**config.mk**
```make
export PLATFORM = ihp-sg13g2
export DESIGN_NAME = verificador_pin
export DESIGN_NICKNAME = d
export VERILOG_FILES = /design/src/rtl/pkg_cajero.sv /design/src/rtl/captura_digitos.sv /design/src/rtl/verificador_pin.sv
export SDC_FILE = /design/constraint.sdc
export NUM_CORES = 1
export LEC_CHECK = 0
export ABC_AREA = 1
export BUFFER_PORTS_ARGS = -buffer_cell sg13g2_buf_2
export CORE_UTILIZATION = 40
export CTS_CLUSTER_DIAMETER = 150
export DETAILED_ROUTE_END_ITERATION = 8
export PLACE_DENSITY = 0.7
export SLEW_MARGIN = 20
export SYNTH_ARGS = -nofsm -noshare
export SYNTH_HDL_FRONTEND = slang
export SYNTH_SLANG_ARGS = --single-unit
```
**constraint.sdc**
```tcl
create_clock -name clk -period 1.08 [get_ports clk]
set_clock_uncertainty 0.1 [all_clocks]
set_input_delay 0.108 -clock clk [delete_from_list [all_inputs] [get_ports clk]]
set_output_delay 0.108 -clock clk [all_outputs]
set_load 0.005 [all_outputs]
```
**src/rtl/pkg_cajero.sv**
```systemverilog
// Shared PIN verifier constants, FSM state encoding and digit validity helper.
package pkg_cajero;

  localparam int PIN_W        = 16;
  localparam int DIG_W        = 4;
  localparam int NUM_DIGITOS  = 4;
  localparam int MAX_INTENTOS = 3;
  localparam int CNT_W        = $clog2(NUM_DIGITOS);

  typedef enum logic [2:0] {
    IDLE           = 3'd0,
    ESPERA_DIGITOS = 3'd1,
    VALIDAR        = 3'd2,
    PIN_OK         = 3'd3,
    BLOQUEO        = 3'd4
  } estado_t;

  function automatic logic es_digito_valido(input logic [DIG_W-1:0] d);
    return d <= DIG_W'(9);
  endfunction

endpackage

```
**src/rtl/captura_digitos.sv**
```systemverilog
// Keypad digit shift register with digit count; acepta/completo are combinational on the strobe.
// Digits above 9 are dropped; limpiar has priority over a simultaneous accepted digit.
module captura_digitos
  import pkg_cajero::*;
(
  input  logic             clk,
  input  logic             reset,
  input  logic             limpiar,
  input  logic             habilitar,
  input  logic [DIG_W-1:0] digito,
  input  logic             digito_stb,
  output logic [PIN_W-1:0] buffer,
  output logic             acepta,
  output logic             completo
);

  logic [CNT_W-1:0] cuenta;

  assign acepta   = habilitar && digito_stb && es_digito_valido(digito);
  assign completo = acepta && (cuenta == CNT_W'(NUM_DIGITOS - 1));

  always_ff @(posedge clk or posedge reset) begin
    if (reset) begin
      buffer <= '0;
      cuenta <= '0;
    end else if (limpiar) begin
      buffer <= '0;
      cuenta <= '0;
    end else if (acepta) begin
      buffer <= {buffer[PIN_W-DIG_W-1:0], digito};
      // Count wraps after the last digit so the next attempt starts from zero.
      cuenta <= completo ? '0 : cuenta + CNT_W'(1);
    end
  end

endmodule

```
**src/rtl/verificador_pin.sv**
```systemverilog
// Card PIN verifier FSM with attempt counting and blocking; pin_ok rises 2 cycles after the 4th digit.
// Optional inactivity timeout between digits: define VERIFICADOR_PIN_TIMEOUT_EN.
module verificador_pin
  import pkg_cajero::*;
#(
  parameter int TIMEOUT_CICLOS = 1000
) (
  input  logic             clk,
  input  logic             reset,
  input  logic             tarjeta_recibida,
  input  logic [PIN_W-1:0] pin_correcto,
  input  logic [DIG_W-1:0] digito,
  input  logic             digito_stb,
  output logic             pin_ok,
  output logic             pin_incorrecto,
  output logic             advertencia,
  output logic             bloqueo,
  output logic [1:0]       intentos
);

  if (TIMEOUT_CICLOS < 1) begin : g_param_invalido
    $error("TIMEOUT_CICLOS must be at least 1");
  end

  estado_t          estado, estado_sig;
  logic [1:0]       intentos_sig;
  logic             limpiar;
  logic             captura_en;
  logic             incorrecto_sig;
  logic [PIN_W-1:0] buffer;
  logic             acepta;
  logic             completo;
  logic             tmo_fin;

  captura_digitos u_captura (
    .clk        (clk),
    .reset      (reset),
    .limpiar    (limpiar),
    .habilitar  (captura_en),
    .digito     (digito),
    .digito_stb (digito_stb),
    .buffer     (buffer),
    .acepta     (acepta),
    .completo   (completo)
  );

`ifdef VERIFICADOR_PIN_TIMEOUT_EN
  localparam int TMO_W = $clog2(TIMEOUT_CICLOS + 1);

  logic [TMO_W-1:0] tmo_cnt;

  // Held at zero outside digit entry, so entering ESPERA_DIGITOS reloads it.
  always_ff @(posedge clk or posedge reset) begin
    if (reset) begin
      tmo_cnt <= '0;
    end else if (estado != ESPERA_DIGITOS || acepta) begin
      tmo_cnt <= '0;
    end else begin
      tmo_cnt <= tmo_cnt + TMO_W'(1);
    end
  end

  assign tmo_fin = (estado == ESPERA_DIGITOS) && !acepta &&
                   (tmo_cnt == TMO_W'(TIMEOUT_CICLOS - 1));
`else
  assign tmo_fin = 1'b0;
`endif

  always_comb begin
    estado_sig     = estado;
    intentos_sig   = intentos;
    limpiar        = 1'b0;
    captura_en     = 1'b0;
    incorrecto_sig = 1'b0;
    case (estado)
      IDLE: begin
        limpiar = 1'b1;
        if (tarjeta_recibida) estado_sig = ESPERA_DIGITOS;
      end
      ESPERA_DIGITOS: begin
        if (!tarjeta_recibida) begin
          estado_sig   = IDLE;
          limpiar      = 1'b1;
          intentos_sig = 2'd0;
        end else if (tmo_fin) begin
          estado_sig = IDLE;
          limpiar    = 1'b1;
        end else begin
          captura_en = 1'b1;
          if (completo) estado_sig = VALIDAR;
        end
      end
      VALIDAR: begin
        if (!tarjeta_recibida) begin
          estado_sig   = IDLE;
          limpiar      = 1'b1;
          intentos_sig = 2'd0;
        end else if (buffer == pin_correcto) begin
          estado_sig   = PIN_OK;
          intentos_sig = 2'd0;
        end else begin
          incorrecto_sig = 1'b1;
          limpiar        = 1'b1;
          if (intentos >= 2'(MAX_INTENTOS - 1)) begin
            intentos_sig = 2'(MAX_INTENTOS);
            estado_sig   = BLOQUEO;
          end else begin
            intentos_sig = intentos + 2'd1;
            estado_sig   = ESPERA_DIGITOS;
          end
        end
      end
      PIN_OK: begin
        if (!tarjeta_recibida) estado_sig = IDLE;
      end
      BLOQUEO: begin
        estado_sig = BLOQUEO;
      end
      default: begin
        estado_sig = IDLE;
        limpiar    = 1'b1;
      end
    endcase
  end

  always_ff @(posedge clk or posedge reset) begin
    if (reset) begin
      estado         <= IDLE;
      intentos       <= 2'd0;
      pin_ok         <= 1'b0;
      pin_incorrecto <= 1'b0;
      advertencia    <= 1'b0;
      bloqueo        <= 1'b0;
    end else begin
      estado         <= estado_sig;
      intentos       <= intentos_sig;
      // pin_ok trails state entry by one edge and drops with card removal.
      pin_ok         <= (estado == PIN_OK) && (estado_sig == PIN_OK);
      pin_incorrecto <= incorrecto_sig;
      advertencia    <= (intentos_sig == 2'(MAX_INTENTOS - 1));
      bloqueo        <= (estado_sig == BLOQUEO);
    end
  end

endmodule
```
# Yosys cells after proc, flatten, opt, wreduce, memory -nomap -nowiden
# Cells that the tools add are included.
[word_totals]
reg_bits = 27
in_bits = 24
output_inout_bits = 6
word_cells = 54
[classes]
add_sub_neg = 2
n_lt_le_gt_ge = 2
n_eq_ne = 9
mux = 26
reduce_logical = 7
[op_table]
columns = ["op", "n"]
rows = [
  ["two-way mux 16 bit", 2],
  ["two-way mux 3 bit", 7],
  ["equality test 16 bit", 1],
  ["one-hot mux 3 bit (5 select lines)", 1],
  ["two-way mux 2 bit", 7],
  ["equality test 3 x 2 -> 1 bit (second input constant)", 3],
  ["two-way mux 1 bit", 7],
  ["equality test 3 bit (second input constant)", 2],
  ["adder 2 x 1 -> 2 bit (second input constant)", 2],
  ["equality test 2 bit (second input constant)", 2],
  ["<= comparator 4 bit (second input constant)", 1],
  ["logical AND 1 bit", 4],
  ["one-hot mux 2 bit (2 select lines)", 1],
  ["equality test 3 x 1 -> 1 bit (second input constant)", 1],
  ["zero test 3 bit", 1],
  ["one-hot mux 1 bit (3 select lines)", 1],
  ["greater-or-equal comparator 2 bit (second input constant)", 1],
  ["nonzero test 2 bit", 1],
  ["OR reduction 2 bit", 1],
]

# Depth between registers and ports, before layout
# Gate-level depths: netlist (run 1).
[logic_depth]
word_depth = 10
depth_mapped = 10
mapped_depth_nobuf = 10

# By module
# From an unflattened synthesis (run 1), not the netlist that was laid out.
[unflattened]
cells_unflattened = 201
hier_area_um2 = 2863.1
[by_module_without_submodules]
columns = ["module", "instances", "cells_each", "area_each_um2", "seq_area_each_um2"]
rows = [
  ["captura_digitos", 1, 100, 1603.9, 881.8],
  ["verificador_pin", 1, 101, 1259.2, 391.9],
]

# Worst setup path after synthesis (run 1)
# OpenSTA, ideal clock, no wires.
[synth_path]
path_type = "register to register"
start = "register bloqueo (netlist name)"
end = "register u_captura.cuenta[0]"
setup_ps = 132
t_arrival_ps = 811
required_time_ps = 848
setup_slack_ps = 37
stages_incl_launch_ff = 8
n_path_buf = 1
synth_period_minus_slack_ps = 1043
cell_sequence = "dfrbpq_1 nor2_2 nand2_2 nor3_2 nand2_2 buf_4 xor2_1 nor3_1"
[synth_lines]
columns = ["element", "line_no", "text"]
rows = [
  ["end signal: assignment", "captura_digitos.sv:32", "cuenta <= completo ? '0 : cuenta + CNT_W'(1);"],
  ["end: declaration", "captura_digitos.sv:17", "logic [CNT_W-1:0] cuenta;"],
]

==> results.md, run 1 <==
* Seq pwr share at around two thirds
* Largest family of logic cells by synthesized area: simple AND/OR/NAND/NOR gates
* Pre-Repair DR Iteration Count at 4
* Die area at 13700 sq um
* Sw power at ~0.33 mW
* Setup slack, reg-to-reg at -0.1 ns
* RSZ-0062 raised after global routing: yes
* Final-report hold violation count at 0
* Area leader, netlist: dfrbpq_1
* Synth Register Bits at 26
* TritonCTS clock tree: built
* Comb pwr share at 12.6%
* DRC Markers at 0
* Root Buffer: buf_4
* Crit Path Class: register to register
* Yosys warns at 1
* DP HPWL at between 4 and 5 mm
* GRT Total Usage at ~6.0%
* Initial antenna violation count at 0
* Mapped Area at 2700 sq um
* Cell variety after synth at 21
* Clk pwr share at 19.7%
* Pins over their fanout limit at 0
* Final setup vio count at 24
* Setup WS post-layout at -0.0974 ns
* Num CTS Buffers at 5
* Compound-gate portion of the synthesized area at 7.87%
* Placed Area at around 3400 sq um
* Post-route ant nets at 0
* Violated checks: negative setup slack
* Tap cells at 0
* Die Ht at 117 um
* Die width at about 120 um
* WL Metal4 at ~120 um
* Clk buf depth at 2
* WL Metal2 at just under 4 mm
* Synth top area cells: dfrbpq_1 47%, xnor2_1 8.1%, a21oi_1 6.4%, nor2b_1 6.4%, nor3_1 6.4%
* Count leader, synth: dfrbpq_1
* Setup WS pre-CTS at -0.0854 ns
* Area grow syn2layout at 51.5%
* Net Sw Frac at roughly 17%
* Post-synth net total at roughly 200
* Tightest Pin Transition at ~0.19 ns
* Post-Layout Cell Count at approximately 280
* Routed Wire Length at 6.12 mm
* Simple-gate share of the synthesized area at about 28%
* # IOs at 30
* Worst EP required at around 1.1 ns
* Core outline area at roughly 6500 sq um
* Clk sinks at 26
* Worst Setup End Kind: register
* Max H-tree Level at 2
* Placed Cells at 260
* Highest metal used: Metal4
* Crit path launch type: register
* Period utilization at 109%
* Routed WL per cell at about 22 um
* Top_reg_cell synth: dfrbpq_1
* Std cell rows at 21
* Status: complete, but fails checks
* DR iter-0 viols at approximately 100
* HP Class: primary input to register
* First-pass GRT wire length at slightly above 9 mm
* Mapped Cells at about 180
* Max IR drop VDD at around 0.0050 V
* Leak at ~180 nW
* Tmin final at 1.18 ns
* Vias in the first global route at around 1.5k
* Final Cell Area at between 4000 and 5000 sq um
* Clock Pin Slew Worst Setup and Hold Paths at roughly 0.05 ns
* Antenna Cells at 0
* Relative slew slack at 92.6%
* Total gr overflow at 0
* Fmax at roughly 850 MHz
* Max-cap violations at 0
* PwrDens at around 480 nW/um^2
* Port Buffers at 29
* Commonest cells in the netlist: 26 x dfrbpq_1, 23 x nand2_1, 19 x a21oi_1, 19 x nor2b_1, 19 x nor3_1
* Arrival time of the worst setup path at about 1.2 ns
* GPL Wtd Cong at 0.452
* Mux contribution to synthesized area at 0%
* Starting Density at a little over two fifths
* Max FO, Critical Path at 6
* XOR/XNOR Fraction of Synth Area at around 11%
* Slew Limit Fails at 0
* Int Pwr at about 1.6 mW
* Fill cell count at between 300 and 400
* Synth top area share at between 40% and 50%
* Seq/Total Area, Yosys at a little under half
* Layout cell share with drive strength beyond 1 at roughly half
* Largest net degree at the start of global routing at 9
* Vias per inst at 5.26
* Via count at about 1.5k
* Clk Latency, worst-skew pair at 0.20 ns
* Syn Area/Cell at 14.8 sq um
* DR WL Metal3 at between 2 and 2.5 mm
* Fin nets at around 300
* Worst hold slack at 0.0505 ns
==> through the flow <==
step / setup TNS [ns] / power [mW] / utilization, %
after floorplan: 0 / 1.42 / -
after global placement: -0.464 / 1.50 / 51.8
after detailed placement: -0.889 / 1.50 / 51.8
after CTS: -0.666 / 1.91 / 58.8
after global routing: -2.97 / 2.00 / 63.1
final: -1.42 / 1.94 / 63.1
==> cells in the final DEF (no fill, tap or decap), drive strengths merged <==
cell type	synthesis	routed
nor2	19	19
dfrbpq	26	26
nand3	3	3
a21o	1	1
o21ai	3	3
inv	18	20
nand2	25	25
buf	6	106
nor2b	19	19
nand2b	1	1
nor3	20	20
nand4	1	1
xnor2	15	15
a21oi	19	19
xor2	6	6
==> sequential cells by signal, summed over array words and instances, names as in the netlist <==
register	flops
advertencia	1
u_captura.buffer	16
pin_incorrecto	1
intentos	2
u_captura.cuenta	2
bloqueo	1
estado	2
pin_ok	1
==> logic make-up (layout without fill, tap and decap cells) <==
kind of cell	after synthesis	after routing
flip-flops	26	26
XOR/XNOR	21	21
buffers and inverters	24	126
AO/OA/AOI/OAI	23	23
AND/OR/NAND/NOR	88	88
==> metal layers <==
metal | global-route usage, % | vias up
Metal4 | 0 | 0
Metal3 | 7.49 | 23
Metal1 | - | 807
Metal5 | 0 | -
Metal2 | 18.1 | 665
==> power by group through the flow <==
stage / Clock, mW / Sequential, mW / Combinational, mW
after CTS: 0.387 / 1.31 / 0.211
after floorplan: 0 / 1.33 / 0.0874
final: 0.382 / 1.31 / 0.246
after global routing: 0.421 / 1.31 / 0.266
after global placement: 0 / 1.33 / 0.168
after detailed placement: 0 / 1.33 / 0.173
==> worst max-delay path, stage by stage (launching register included) <==
cell and delay [ns]:
dfrbpq_2 0.19, nor2_2 0.06, nand2_2 0.07, nor3_2 0.12
nand2_2 0.10, buf_8 0.11, buf_8 0.08, nor2b_2 0.07
a21oi_2 0.05, nor3_2 0.09
==> path summary, 6_finish.rpt <==
kind / from / to / cells after the start
setup / recovery: bloqueo / u_captura.buffer[5] / 9
hold / removal: digito[3] / u_captura.buffer[3] / 4
setup reg to reg: bloqueo / u_captura.buffer[5] / 9
hold reg to reg: intentos[0] / intentos[0] / 2
max in group asynchronous: reset / u_captura.buffer[1] / 3
min in group asynchronous: reset / u_captura.buffer[12] / 2
==> repair_timing <==
item | in CTS | in global routing
setup buffers | 16 | 3
pin swaps | 23 | 34
resized for setup | 41 | 58
hold buffers | 0 | 0
endpoints found under the setup margin | 25 | 25
==> cell type report <==
cell class / instances / area [sq um] / area share (%)
Inverter: 18 / 107 / 2.62
Multi-Input combinational cell: 132 / 1560 / 38.1
Clock inverter: 2 / 10.9 / 0.266
Clock buffer: 5 / 72.6 / 1.78
Sequential cell: 26 / 1290 / 31.5
Timing Repair Buffer: 101 / 1050 / 25.7
Note: power is estimated with default switching activity, not from simulation.
==> run 2: changes to the inputs <==
--- a/config.mk
+++ b/config.mk
@@ -7,6 +7,7 @@
 export LEC_CHECK = 0
 export ABC_AREA = 1
 export BUFFER_PORTS_ARGS = -buffer_cell sg13g2_buf_2
+export CORE_ASPECT_RATIO = 1.75
 export CORE_UTILIZATION = 40
 export CTS_CLUSTER_DIAMETER = 150
 export DETAILED_ROUTE_END_ITERATION = 8
==> results.md, run 2 (synthesis results as in run 1) <==
* GRT Total Usage at 5.89% (was 6.04%)
* Clk Latency, worst-skew pair at 0.20 ns (about the same)
* Relative slew slack at 90.9% (was 92.6%)
* Most common cell after layout, fill and taps aside: buf_1 (unchanged)
* Total gr overflow at 0 (unchanged)
* # IOs at 30 (unchanged)
* Clk sinks at 26 (unchanged)
* Clk buf depth at 2 (unchanged)
* Placed Area at 3350 sq um (about the same)
* Tightest Pin Transition at 0.229 ns (was 0.185 ns)
* Initial antenna violation count at 0 (unchanged)
* Post-route ant nets at 0 (unchanged)
* Routed Wire Length at 5.42 mm (was 6.12 mm)
* Crit path launch type: register (unchanged)
* Max reg flops at 16 (unchanged)
* Die width at 97.1 um (was 117 um)
* Num CTS Buffers at 5 (unchanged)
* Leak at 189 nW (was 178 nW)
* Multi-input logic area at 1370 sq um (was 1560 sq um)
* Max H-tree Level at 2 (unchanged)
* Clock Pin Slew Worst Setup and Hold Paths at 0.05 ns (about the same)
* Reg area at 1280 sq um (was 1290 sq um)
* Routed WL per cell at 19.2 um (was 21.5 um)
* First-pass GRT wire length at 8.70 mm (was 9.12 mm)
* Root Buffer: buf_4 (unchanged)
* Final-report hold violation count at 0 (unchanged)
* DR iter-0 viols at 68 (was 99)
* # hold bufs at CTS at 0 (unchanged)
* Period utilization at 107% (was 109%)
* Max-cap violations at 0 (unchanged)
* Die Ht at 144 um (was 117 um)
* Pins over their fanout limit at 0 (unchanged)
* Arrival time of the worst setup path at 1.11 ns (was 1.15 ns)
* Fill cell count at 388 (was 328)
* Die area at 13900 sq um (was 13700 sq um)
* Total negative slack at -0.572 ns (was -1.42 ns)
* RSZ-0062 raised after global routing: yes (unchanged)
* Violated checks: negative setup slack (unchanged)
* Setup WS post-layout at -0.0704 ns (was -0.0974 ns)
* Layout cell share with drive strength beyond 1 at 30.5% (was 48.2%)
* Worst EP required at 1.04 ns (was 1.05 ns)
* Slowest CP cell: dfrbpq_2 (unchanged)
* Fmax at 869 MHz (was 849 MHz)
* Critical Path Max Stage Delay at 0.20 ns (was 0.19 ns)
* Slew Limit Fails at 0 (unchanged)
* Largest net degree at the start of global routing at 9 (unchanged)
* HP Class: primary input to register (unchanged)
* Worst Setup End Kind: register (unchanged)
* Antenna Cells at 0 (unchanged)
* Cell mode on critical path: nand2_2
* Most frequent cells in the layout: 53 x buf_1, 37 x buf_2, 21 x dfrbpq_1 (was 49 x buf_1, 39 x buf_2, 18 x dfrbpq_1)
* Via count at 1380 (was 1495)
* Vias per inst at 4.89 (was 5.26)
* Worst path cell trace: nor2_2 > nand2_2 > nor3_2 > nand2_2 > buf_2 > buf_1 > nor2b_1 > a21oi_1 > nor3_1 (was nor2_2 > nand2_2 > nor3_2 > nand2_2 > buf_8 > buf_8 > nor2b_2 > a21oi_2 > nor3_2)
* PwrDens at 510 nW/um^2 (was 475 nW/um^2)
* TritonCTS clock tree: built (unchanged)
* Status: complete, but fails checks (unchanged)
* Max FO, Critical Path at 7 (was 6)
* Crit Path Class: register to register (unchanged)
* Final Cell Area at 3700 sq um (was 4090 sq um)
* Core outline area at 6500 sq um (was 6480 sq um)
* Port Buffers at 29 (unchanged)
* Fin util at 56.9% (was 63.1%)
* GPL Wtd Cong at 0.475 (was 0.452)
* Fin nets at 306 (was 308)
* Biggest register: u_captura.buffer (unchanged)
* Tap cells at 0 (unchanged)
* Area grow syn2layout at 37.3% (was 51.5%)
* Final setup vio count at 20 (was 24)
* Vias in the first global route at 1425 (was 1491)
* DRC Markers at 0 (unchanged)
* Tmin final at 1.15 ns (was 1.18 ns)
* DP HPWL at 4.28 mm (was 4.15 mm)
* Max IR drop VDD at 0.00380 V (was 0.00505 V)
* Std cell rows at 28 (was 21)
* Starting Density at 41.5% (was 41.6%)
* Pre-Repair DR Iteration Count at 4 (unchanged)
* Power, Total at 1.89 mW (was 1.94 mW)
==> run 2: changes by cell type in the layout (fill, tap and decap cells not counted), sizes merged <==
cell,before,now
buf,106,104
==> run 2: area by class of cell <==
| type | count | share of cell area (%) |
|---|---|---|
| Clock buffer | 5 | 1.96 |
| Clock inverter | 2 | 0.294 |
| Inverter | 18 | 2.75 |
| Multi-Input combinational cell | 132 | 37.1 |
| Sequential cell | 26 | 34.7 |
| Timing Repair Buffer | 99 | 23.2 |
==> run 2: final timing paths <==
| path | startpoint | endpoint | slack (ns) | cells after the start |
|---|---|---|---|---|
| max in group asynchronous | reset | u_captura.buffer[14] | 0.51 | 3 |
| max | bloqueo | u_captura.buffer[10] | -0.07 | 9 |
| min | digito[2] | u_captura.buffer[2] | 0.06 | 4 |
| max reg2reg | bloqueo | u_captura.buffer[10] | -0.07 | 9 |
| min in group asynchronous | reset | u_captura.buffer[13] | 0.20 | 2 |
| min reg2reg | intentos[1] | bloqueo | 0.26 | 1 |
==> run 2: per-stage QoR <==
step / hold WS, ns / instances / worst slack, ns
after floorplan: 0.163 / 182 / 0.0369
after global placement: 0.232 / 261 / -0.0535
after detailed placement: 0.231 / 261 / -0.0887
after CTS: 0.0464 / 277 / -0.0537
after global routing: 0.0477 / 282 / -0.139
final: 0.0558 / 282 / -0.0704
==> run 2: what timing repair did <==
item / in CTS / in global routing
resized for setup: 18 / 21
pin swaps: 7 / 12
cloned: 0 / 0
setup buffers: 9 / 6
endpoints found under the setup margin: 24 / 25
==> run 2: report_power, final <==
part | switching, mW | internal (mW)
Sequential | 0.00600 | 1.31
Clock | 0.203 | 0.177
Combinational | 0.0995 | 0.0940
==> run 2: critical path, delay by kind of cell (launching register included) <==
family	cells	cell delay, ns
flip-flops	1	0.20
AO/OA/AOI/OAI	1	0.04
buffers and inverters	2	0.17
AND/OR/NAND/NOR	6	0.52
==> run 2: routing by layer <==
| layer | global-route usage [%] | up-vias | wire length (um) |
|---|---|---|---|
| Metal5 | 0 | - | 0 |
| Metal4 | 0.219 | 0 | 142 |
| Metal3 | 6.59 | 23 | 1660 |
| Metal2 | 18.5 | 555 | 3620 |
| Metal1 | - | 802 | - |
